### src/rtl/pattern_scan_pkg.sv
// Shared definitions for the pattern scan controller: FSM encoding,
// cross-scan mask depth and detector flag positions.
package pattern_scan_pkg;

    typedef enum logic [1:0] {
        S_IDLE  = 2'd0,
        S_SHIFT = 2'd1,
        S_DONE  = 2'd2
    } state_e;

    // The detector only has a full three-bit window from scan index 2 on.
    localparam int SCAN_MASK = 2;

    localparam int DET_101 = 1;
    localparam int DET_010 = 0;

endpackage

### src/rtl/pattern_scan_controller_sat_counter.sv
// Saturating up-counter with synchronous clear; holds at its maximum
// instead of wrapping.
module sat_counter #(
    parameter int CNT_W = 4
) (
    input  logic             clock,
    input  logic             reset_n,
    input  logic             clr,
    input  logic             inc,
    output logic [CNT_W-1:0] q
);

    localparam logic [CNT_W-1:0] MAX_VAL = '1;

    logic [CNT_W-1:0] cnt_q;

    always_ff @(posedge clock or negedge reset_n) begin
        if (!reset_n) begin
            cnt_q <= '0;
        end else if (clr) begin
            cnt_q <= '0;
        end else if (inc && (cnt_q != MAX_VAL)) begin
            cnt_q <= cnt_q + 1'b1;
        end
    end

    assign q = cnt_q;

endmodule

### src/rtl/pattern_scan_controller.sv
// Serialises a parallel word MSB-first into an external 101/010 detector and
// counts its flags. Define PATTERN_SCAN_HITMAP_EN to build the hit_map register.
module pattern_scan_controller
    import pattern_scan_pkg::*;
#(
    parameter int WIDTH = 9,
    parameter int CNT_W = 4
) (
    input  logic             clock,
    input  logic             reset_n,
    input  logic             start,
    input  logic [WIDTH-1:0] data_in,
    output logic             bit_out,
    input  logic [1:0]       det_in,
    output logic             busy,
    output logic             done,
    output logic [CNT_W-1:0] cnt_101,
    output logic [CNT_W-1:0] cnt_010,
    output logic [WIDTH-1:0] hit_map
);

    localparam int IDX_W = $clog2(WIDTH);
    localparam logic [IDX_W-1:0] LAST_IDX = IDX_W'(WIDTH - 1);
    localparam logic [IDX_W-1:0] LIVE_IDX = IDX_W'(SCAN_MASK);

    state_e           state_q, state_d;
    logic [IDX_W-1:0] idx_q, idx_d;
    logic [WIDTH-1:0] shift_q, shift_d;
    logic             clr;
    logic             inc_101;
    logic             inc_010;

    always_ff @(posedge clock or negedge reset_n) begin
        if (!reset_n) begin
            state_q <= S_IDLE;
            idx_q   <= '0;
            shift_q <= '0;
        end else begin
            state_q <= state_d;
            idx_q   <= idx_d;
            shift_q <= shift_d;
        end
    end

    always_comb begin
        state_d = state_q;
        idx_d   = idx_q;
        shift_d = shift_q;
        clr     = 1'b0;
        inc_101 = 1'b0;
        inc_010 = 1'b0;
        case (state_q)
            S_IDLE, S_DONE: begin
                if (start) begin
                    state_d = S_SHIFT;
                    shift_d = data_in;
                    idx_d   = '0;
                    clr     = 1'b1;
                end
            end
            S_SHIFT: begin
                shift_d = shift_q << 1;
                // Flags at the first indices reflect history from the previous scan.
                if (idx_q >= LIVE_IDX) begin
                    inc_101 = det_in[DET_101];
                    inc_010 = det_in[DET_010];
                end
                if (idx_q == LAST_IDX) begin
                    state_d = S_DONE;
                end else begin
                    idx_d = idx_q + 1'b1;
                end
            end
            default: begin
                state_d = S_IDLE;
            end
        endcase
    end

    assign busy    = (state_q == S_SHIFT);
    assign done    = (state_q == S_DONE);
    assign bit_out = busy & shift_q[WIDTH-1];

    sat_counter #(.CNT_W(CNT_W)) u_cnt_101 (
        .clock   (clock),
        .reset_n (reset_n),
        .clr     (clr),
        .inc     (inc_101),
        .q       (cnt_101)
    );

    sat_counter #(.CNT_W(CNT_W)) u_cnt_010 (
        .clock   (clock),
        .reset_n (reset_n),
        .clr     (clr),
        .inc     (inc_010),
        .q       (cnt_010)
    );

`ifdef PATTERN_SCAN_HITMAP_EN
    logic [WIDTH-1:0] hit_q;

    always_ff @(posedge clock or negedge reset_n) begin
        if (!reset_n) begin
            hit_q <= '0;
        end else if (clr) begin
            hit_q <= '0;
        end else if (inc_101) begin
            hit_q[idx_q] <= 1'b1;
        end
    end

    assign hit_map = hit_q;
`else
    assign hit_map = '0;
`endif

endmodule

### config.mk
export PLATFORM = ihp-sg13g2
export DESIGN_NAME = pattern_scan_controller
export DESIGN_NICKNAME = d
export VERILOG_FILES = /design/src/rtl/pattern_scan_pkg.sv /design/src/rtl/pattern_scan_controller_sat_counter.sv /design/src/rtl/pattern_scan_controller.sv
export SDC_FILE = /design/constraint.sdc
export NUM_CORES = 1
export LEC_CHECK = 0
export ABC_AREA = 1
export BUFFER_PORTS_ARGS = -buffer_cell sg13g2_buf_2
export CORE_AREA = 20 20 93 96
export CTS_BUF_LIST = sg13g2_buf_4 sg13g2_buf_8
export DETAILED_ROUTE_END_ITERATION = 12
export DIE_AREA = 0 0 113 116
export HOLD_SLACK_MARGIN = 0.02
export PLACE_DENSITY_LB_ADDON = 0.08
export SLEW_MARGIN = 20
export SYNTH_ARGS = -nofsm -noshare
export SYNTH_HDL_FRONTEND = slang
export SYNTH_HIERARCHICAL = 1
export SYNTH_SLANG_ARGS = --single-unit
export TNS_END_PERCENT = 100
### constraint.sdc
create_clock -name clock -period 1.3 [get_ports clock]
set_input_delay 0.065 -clock clock [delete_from_list [all_inputs] [get_ports clock]]
set_output_delay 0.065 -clock clock [all_outputs]
set_load 0.02 [all_outputs]
# --- Word-level counts from Yosys, hierarchy flattened ---
# Index checks and enable logic that the tools add are counted.
word_totals:
  latchBits: 0
  romBits: 0
  output_inout_bits: 20
  ff_bits: 23
  mem_bits_rw: 0
  elab_cells: 46
  memories: 0
classes:
  order_cmp: 1
  n_mul: 0
  n_bitwise: 1
  shifts: 0
  div: 0
  n_addsub: 3
  mux: 18
  n_reduce_logical: 10
  n_eq_ne: 8
ops:
  columns: ["operator", "count"]
  rows:
  - ["2-to-1 mux 4 bit", 6]
  - ["one-hot mux 9 bit (2 select lines)", 1]
  - ["adder 4 x 1 -> 4 bit (second input constant)", 3]
  - ["2-to-1 mux 9 bit", 1]
  - ["inequality test 4 bit (second input constant)", 2]
  - ["one-hot mux 4 bit (2 select lines)", 1]
  - ["2-to-1 mux 1 bit", 6]
  - ["nonzero test 2 bit", 3]
  - ["== test 4 bit (second input constant)", 1]
  - [">= comparator 4 x 2 -> 1 bit (second input constant)", 1]
  - ["2-to-1 mux 2 bit", 2]
  - ["inequality test 2 bit (second input constant)", 2]
  - ["one-hot mux 2 bit (2 select lines)", 1]
  - ["AND reduction 2 bit", 2]
  - ["AND reduction 3 bit", 1]
  - ["== test 2 x 1 -> 1 bit (second input constant)", 1]
  - ["== test 2 bit (second input constant)", 1]
  - ["logical AND 1 bit", 2]
  - ["zero test 2 bit", 1]
  - ["inequality test 2 x 1 -> 1 bit (second input constant)", 1]
  - ["OR reduction 2 bit", 1]
  - ["AND 1 bit", 1]

# --- Depth between registers and ports, before layout ---
# Gate-level depths: netlist of run 1.
logic_depth:
  depth_word: 6
  depth_mapped: 9

# --- Modules after synthesis ---
# The synthesis of run 1 kept the hierarchy.
by_module_without_submodules:
  columns: ["mod", "area_each_um2", "cells_per_inst", "n_inst", "seq_area_each_um2"]
  rows:
  - ["pattern_scan_controller", 1478.7, 103, 1, 734.8]
  - ["sat_counter", 401.0, 28, 2, 196.0]

# --- Least setup slack after synthesis of run 1 ---
# OpenSTA, ideal clock, no wires.
synth_path:
  path_kind: "register to register"
  from: "register state_q[0]"
  to: "register u_cnt_010.cnt_q[1] (netlist: u_cnt_010/q[1])"
  setup_ns: 0.118
  synth_period_minus_slack_ns: 1.103
  setup_slack_ns: 0.197
  stages_incl_launch_ff: 10
  arrival_ns: 0.984
  t_required_ns: 1.182
  n_path_buf: 1
  path_cell_list: "dfrbpq_1 > inv_4 > nor2_2 > inv_4 > buf_8 > nor3_1 > nand2_2 > nand2_2 > nand2_2 > nand2_1"
synth_between:
  elab_chain_len: 4
  elab_cells_between_ends: 9
  cone_classes: "eq/ne: 2; mux: 3; reduce/logical: 4"
synth_lines:
  columns: ["item", "line", "rtl"]
  rows:
  - ["from (decl)", "pattern_scan_controller.sv:26", "state_e state_q, state_d;"]
  - ["from (signal assigned)", "pattern_scan_controller.sv:39", "state_q <= state_d;"]
  - ["== test 2 x 1 -> 1 bit", "pattern_scan_controller.sv:52", "case (state_q)"]
  - ["2-to-1 mux 1 bit", "pattern_scan_controller.sv:52", null]
  - ["named net inc_010", "pattern_scan_controller.sv:31", "logic inc_010;"]
  - ["logical AND 1 bit", "pattern_scan_controller_sat_counter.sv:22", "end else if (inc && (cnt_q != MAX_VAL)) begin"]
  - ["nonzero test 2 bit (no source line)", null, null]
  - ["to (signal assigned)", "pattern_scan_controller_sat_counter.sv:23", "cnt_q <= cnt_q + 1'b1;"]
  - ["to (decl)", "pattern_scan_controller_sat_counter.sv:15", "logic [CNT_W-1:0] cnt_q;"]
# The timed path passes the listed nets, and every way through them passes these cells.
# A chain may end at the register's enable or synchronous reset.

# --- Worst setup path in the final report of run 1 ---
layout_path:
  from: "register state_q[0]"
  to: "output port busy"
layout_between:
  elab_chain_len: 1
layout_lines:
  columns: ["item", "line", "rtl"]
  rows:
  - ["== test 2 x 1 -> 1 bit", "pattern_scan_controller.sv:80", "assign busy = (state_q == S_SHIFT);"]
  - ["to (decl)", "pattern_scan_controller.sv:15", "output logic busy,"]
# No other way between the ends.

==> results of run 1 <==
==> synth_stat cells (all sizes together) <==
library cell / n / area [um^2]
a21oi: 14 / 127
a221oi: 1 / 14.5
buf: 11 / 112
dfrbpq: 23 / 1130
inv: 23 / 136
nand2: 36 / 305
nand2b: 1 / 9.07
nand3: 12 / 109
nand4: 2 / 21.8
nor2: 13 / 105
nor2b: 4 / 43.5
nor3: 6 / 54.4
o21ai: 12 / 109
tielo: 1 / 7.26
==> per-layer routing <==
| layer | vias up | track usage, % | wire length (um) |
|---|---|---|---|
| Metal5 | - | 0 | 0 |
| Metal4 | 0 | 0 | 47 |
| Metal3 | 14 | 7.86 | 1960 |
| Metal2 | 459 | 11.8 | 2270 |
| Metal1 | 584 | - | - |
==> flip-flops by register name, summed over array words and instances, names as in the netlist <==
name,flops
shift_q,9
idx_q,4
u_cnt_010/q,4
u_cnt_101/q,4
state_q,2
==> layout by cell type, fill, tap and decap left out <==
cell type,n
nand4_1,2
buf_2,24
inv_1,22
nor2_2,3
nor2b_1,2
nand2b_1,1
nor3_1,6
nand2_2,12
nand2_1,24
nor2_1,10
nand3_1,12
o21ai_1,12
buf_1,7
dfrbpq_1,23
buf_4,5
a221oi_1,1
a21oi_1,14
inv_4,2
nor2b_2,2
tielo,9
==> layout make-up <==
type                       instances  area (um^2)  share of cell area [%]
clock buffer                       5         72.6                    2.82
clock inverter                     1         5.44                   0.212
inverter                          23          136                    5.29
multi-input combinational        101          898                    34.9
sequential                        23         1130                    43.8
tie                                9         65.3                    2.54
timing repair buffer              31          269                    10.4
==> tightest hold or removal path, delay by kind of cell <==
family | cells | cell delay, ns
buffers and inverters | 2 | 0.09
AO/OA/AOI/OAI | 1 | 0.05
==> final timing paths <==
path                             from        endpoint  slack [ns]  cells past startpoint
max reg2reg                state_q[0]      shift_q[2]        0.22                      6
max                        state_q[0]            busy        0.13                      5
max in group asynchronous     reset_n  u_cnt_010/q[2]        0.93                      2
min reg2reg                shift_q[8]      shift_q[8]        0.29                      2
min in group asynchronous     reset_n      shift_q[8]        0.06                      1
min                        data_in[0]      shift_q[0]        0.04                      3
==> logic make-up (layout without fill, tap and decap cells) <==
group                  Yosys count  in the layout
AND/OR/NAND/NOR                 74             74
AO/OA/AOI/OAI                   27             27
buffers and inverters           34             60
flip-flops                      23             23
other                            1              9
==> stage by stage <==
stage	hold slack (ns)	setup WS, ns
floorplan	0.162	0.197
finish	0.0437	0.127
global placement	0.241	0.288
detailed placement	0.241	0.250
global route	0.0392	0.0174
CTS	0.0388	0.116
==> where the power goes <==
group	internal [mW]	switching (mW)
Clock	0.144	0.151
Sequential	1.38	0.151
Combinational	0.343	0.546
==> metrics, run 1 <==
outcome complete, no violations; static leakage 173 nW; Layout area overhead 12.8%; initial core utilization 43.8%; total core area 5210 um^2; mux contribution to synthesized area 0%; most used cell, CP buf_1; Slew Viols, Final 0; Setup crit end kind primary output; Pwr Density 1060 nW/um^2; worst min-delay path category input port to register; Clock Path Buffers 2; Post-CTS Setup Repair Bufs 0; share of cells above drive strength 1 24.9%; slowest cell on the critical path dfrbpq_1; synth warn 5; global-route wire length before repair 6950 um; pin count of the biggest net entering global routing 9; Post-DP HPWL 3440 um; Seq/Total Area, Yosys 49.4%; fmax 853 MHz; post-route ant nets 0; CTS clk-pin slew, worst paths 0.04 ns; chip height 116 um; number of well taps 0; GP Congestion 0.548; Total GRT Usage 4.81%; Avg Cell Area, Syn 14.3 um^2; main combinational cell family by area after synthesis simple AND/OR/NAND/NOR gates; Critical Path Max Stage Delay 0.24 ns; htree depth 2; Worst Path Buf+Inv 4; Worst EP required 1.24 ns; Sink Count 23; Vias 1057; vias in the first global route 1127; Post-layout nets 208; Clock Latency Late Sink 0.19 ns; DP Area 2490 um^2; final setup fails 0; # DRC 0; Least-Margin Pin Slew 0.323 ns; pins over their fanout limit 0; crit-path cells inv_4, nor2_2, buf_1, buf_1, buf_2; CP Max Fanout 8; Site Rows 19; Synth Register Bits 23; xor and xnor area share after synthesis 0%; initial antenna violation count 0; endpoints failing hold 0; Via density 5.48; initial drt markers 43; Pwr Total 2.72 mW; GRT overflow 0; Non-Filler Instances 193; Die Area 13100 um^2; Fin Setup TNS 0 ns; Max Clock Skew 0.00619 ns; maxcap violations 0; Yosys cell types 19; Hold Buf Count CTS 0; complex-gate fraction of the synthesized area 11.0%; CTS tree built; Worst setup SP type register; fillcell total 331; antenna cells 0; largest delay contributor family on the critical path buffers and inverters; mean routed wirelength per cell 22.1 um; Max transition margin 87.1%; fin crit share 90.2%; drt first pass iters 4; final WL 4270 um; die width 113 um; Mapped Area 2280 um^2; Design Area, Final 2570 um^2; Inst Count DP 187; Post-Syn Instances 159; post_cts resized 0; peak supply drop 15800 uV; Final Util 49.4%; simple-gate share of the synthesized area 28.4%; Worst EP arrival 1.11 ns; I/O Buffers 24; CP Class register to primary output; Tmin final 1.17 ns; unrepaired setup endpoints after global routing false; total CTS buffers 5; CTS root buffer buf_4; Ports 34
Note: power is estimated with default switching activity, not from simulation.
==> inputs of run 2 (changes only) <==
==> constraint.sdc (replaced) <==
create_clock -name clock -period 1.5 [get_ports clock]
set_input_delay 0.075 -clock clock [delete_from_list [all_inputs] [get_ports clock]]
set_output_delay 0.075 -clock clock [all_outputs]
set_load 0.02 [all_outputs]
==> run 2 against run 1 <==
- sequential power is 14% lower
- sequential share of layout area stayed put
- via count is 1.4% lower
==> metrics, run 2 (synthesis results as in run 1) <==
static leakage 176 nW; Hold Buf Count CTS 0; slowest cell on the critical path dfrbpq_1; endpoints failing hold 0; Site Rows 19; final hold slack 0.0608 ns; Max transition margin 87.0%; Design Area, Final 2570 um^2; share of cells above drive strength 1 24.9%; mean routed wirelength per cell 21.4 um; CP Class register to primary output; final setup fails 0; peak supply drop 7890 uV; Inst Count DP 187; Die Area 13100 um^2; Worst setup SP type register; most flop-heavy register shift_q; max reg flops 9; Clock Latency Late Sink 0.19 ns; maxcap violations 0; GRT overflow 0; I/O Buffers 24; CTS clk-pin slew, worst paths 0.04 ns; worst min-delay path category input port to register; number of well taps 0; Clock Path Buffers 2; most used cell, CP buf_1; Post-DP HPWL 3330 um; Sink Count 23; Critical Path Max Stage Delay 0.23 ns; Tmin final 1.17 ns; Setup crit end kind primary output; Ports 34; Post-CTS Setup Repair Bufs 0; global-route wire length before repair 6540 um; CTS tree built; antenna cells 0; initial drt markers 101; die width 113 um; pins over their fanout limit 0; initial antenna violation count 0; chip height 116 um; vias in the first global route 1097; pin count of the biggest net entering global routing 9; GP Congestion 0.554; Non-Filler Instances 193; Metal2 usage 11.4%; CTS root buffer buf_4; initial core utilization 43.8%; Worst EP arrival 1.09 ns; Vias 1042; Slew Viols, Final 0; htree depth 2; fmax 855 MHz; total CTS buffers 5; Metal3 Track Usage GR 7.41%; crit-path cells inv_4, nor2_2, buf_1, buf_1, buf_2; Layout area overhead 12.8%; total core area 5210 um^2; CP Max Fanout 8; commonest cells after routing, fill and taps aside nand2_1 (24), buf_2 (24), dfrbpq_1 (23); Worst EP required 1.42 ns; Fin Setup TNS 0 ns; # DRC 0; Least-Margin Pin Slew 0.325 ns; Top Usage Layer GRT Metal2; fin crit share 78.0%; Total GRT Usage 4.60%; Pwr Density 914 nW/um^2; final WL 4130 um; Post-layout nets 208; post_cts resized 0; post-route ant nets 0; Via density 5.40; Max Clock Skew 0.00342 ns; unrepaired setup endpoints after global routing false; grt Metal4 use 0%; DP Area 2490 um^2; drt first pass iters 3; outcome complete, no violations
[run 2: area by class of cell]
type	count	area [um^2]
clock inverters	1	5.44
clock buffers	5	72.6
tie cells	9	65.3
inverters	23	136
multi-input cells	101	898
flip-flops and latches	23	1130
repair buffers	31	269
fillers	320	2630
[run 2: critical path, delay by kind of cell, from the launching register on]
family / cells / cell delay (ns)
buffers and inverters: 4 / 0.59
flip-flops: 1 / 0.23
AND/OR/NAND/NOR: 1 / 0.08
[run 2: per-layer routing]
metal	wire, um	up-vias
Metal1	-	580
Metal2	2300	454
Metal3	1800	8
Metal4	26	0
Metal5	0	-
[run 2: metrics by stage]
stage                     worst slack [ns]  total power [mW]  util, %
after floorplan                      0.397              1.90        -
after global placement               0.490              2.09     47.9
after detailed placement             0.456              2.11     47.9
after CTS                            0.308              2.37     49.4
after global routing                 0.233              2.50     49.4
final                                0.331              2.35     49.4
[run 2: worst paths after layout]
path	from	to	slack, ns	depth (start not counted)
setup / recovery	state_q[0]	busy	0.33	5
hold / removal	data_in[0]	shift_q[0]	0.06	3
min in group asynchronous	reset_n	shift_q[5]	0.10	1
hold reg to reg	shift_q[0]	shift_q[0]	0.30	2
max in group asynchronous	reset_n	shift_q[7]	0.95	3
setup reg to reg	state_q[0]	u_cnt_010/q[1]	0.44	8
[run 2: power by group]
group	internal [mW]	switching (mW)
clock network	0.125	0.130
logic	0.298	0.477
registers	1.20	0.124
==> inputs of run 3 (changes only) <==
==> constraint.sdc (replaced) <==
create_clock -name clock -period 1.1 [get_ports clock]
set_input_delay 0.055 -clock clock [delete_from_list [all_inputs] [get_ports clock]]
set_output_delay 0.055 -clock clock [all_outputs]
set_load 0.02 [all_outputs]
==> run 3 against run 2 <==
- sequential cell count is the same
- cell count grew 0.52%
- clock skew grew 0.0015 ns
- non-clock buffer count grew 1
- total power grew 37%
- final area grew 0.71%
- wire length shrank 0.29%
- sequential share of layout area shrank 0.31 points
- setup slack lost 0.25 ns
- critical path type unchanged
- critical endpoint unchanged
- highest routed layer unchanged
==> metrics, run 3 (synthesis results as in run 1) <==
max reg flops 9; crit-path cells inv_4, nor2_2, buf_2, buf_2, buf_2; fin crit share 92.5%; worst min-delay path category input port to register; Reg2Reg Launch Point state_q[0]; Ports 34; Worst EP required 1.04 ns; Tmin final 1.02 ns; Non-Filler Instances 194; maxcap violations 0; static leakage 170 nW; Min-Delay Startpoint data_in[0]; Critical Path Max Stage Delay 0.24 ns; pin count of the biggest net entering global routing 9; peak supply drop 12500 uV; Crit. Startpoint state_q[0]; final setup fails 0; die width 113 um; Worst Path Buf+Inv 4; # DRC 0; Total GRT Usage 4.70%; pins over their fanout limit 0; post-route ant nets 0; commonest cells after routing, fill and taps aside buf_2 (26), nand2_1 (24), dfrbpq_1 (23); Clock Latency Late Sink 0.20 ns; CTS clk-pin slew, worst paths 0.05 ns; CTS tree built; antenna cells 0; Setup crit end kind primary output; Worst setup SP type register; I/O Buffers 24; most flop-heavy register shift_q; Max Clock Skew 0.00489 ns; Slew Viols, Final 0; Site Rows 19; setup ws final 0.0826 ns; share of cells above drive strength 1 26.3%; slowest cell on the critical path dfrbpq_1; initial drt markers 61; vias in the first global route 1111; GRT overflow 0; unrepaired setup endpoints after global routing false; final hold slack 0.0288 ns; Design Area, Final 2590 um^2; drt first pass iters 4; Post-DP HPWL 3260 um; total core area 5210 um^2; Max transition margin 90.7%; CP Class register to primary output; most used cell, CP buf_2; Vias 1038; final WL 4120 um; endpoints failing hold 0; total CTS buffers 5; DP Area 2500 um^2; Post-CTS Setup Repair Bufs 0; Pwr Density 1240 nW/um^2; global-route wire length before repair 6670 um; most common cell after layout, fill and taps aside buf_2; Sink Count 23; Die Area 13100 um^2; number of well taps 0; Pwr Total 3.22 mW; Inst Count DP 188; Clock Path Buffers 2; CTS root buffer buf_4; outcome complete, no violations; Setup WS pre-CTS 0.0666 ns; Layout area overhead 13.6%; GP Congestion 0.556; chip height 116 um; CP Max Fanout 8; fmax 983 MHz; mean routed wirelength per cell 21.2 um; Worst EP arrival 0.96 ns; initial antenna violation count 0; Least-Margin Pin Slew 0.232 ns; Post-layout nets 209; largest delay contributor family on the critical path buffers and inverters; Via density 5.35; htree depth 2; initial core utilization 43.8%
[run 3: worst reg2reg max path: stages (launching register included)]
cell and delay [ns]:
dfrbpq_1 0.24, inv_4 0.04, nor2_2 0.08, inv_4 0.06, nor3_1 0.10, buf_1 0.14
nand2_2 0.09, nand2_2 0.04, nand2_2 0.05, nand2_1 0.03
[run 3: final timing paths]
kind,end,slack [ns],cells past startpoint
max reg2reg,u_cnt_101/q[1],0.11,9
min,shift_q[0],0.03,3
max in group asynchronous,u_cnt_010/q[1],0.77,2
min reg2reg,shift_q[0],0.29,2
min in group asynchronous,shift_q[6],0.04,1
max,busy,0.08,5
[run 3: stage by stage]
stage	util, %	TNS (ns)
2_1_floorplan	-	-0.00519
3_3_place_gp	48.1	0
3_5_place_dp	48.1	0
4_1_cts	49.6	0
5_1_grt	49.8	0
6_report	49.8	0
[run 3: layout make-up]
type,count,area (um^2)
tie cells,9,65.3
fillers,330,2610
inverters,23,136
clock inverters,1,5.44
clock buffers,5,72.6
flip-flops and latches,23,1130
repair buffers,32,279
multi-input cells,101,905
[run 3: what timing repair did]
| action | CTS | global route |
|---|---|---|
| endpoints found under the setup margin | 1 | 3 |
| gates resized for setup | 2 | 1 |
| hold buffers | 0 | 0 |
[run 3: power breakdown]
group,switching (mW),internal [mW]
Sequential,0.171,1.63
Combinational,0.640,0.419
Clock,0.190,0.171
[run 3: routing by layer]
metal	vias up	global-route usage, %	wire (um)
Metal3	11	7.52	1840
Metal2	448	11.7	2260
Metal5	-	0	0
Metal4	0	0	24
Metal1	579	-	-
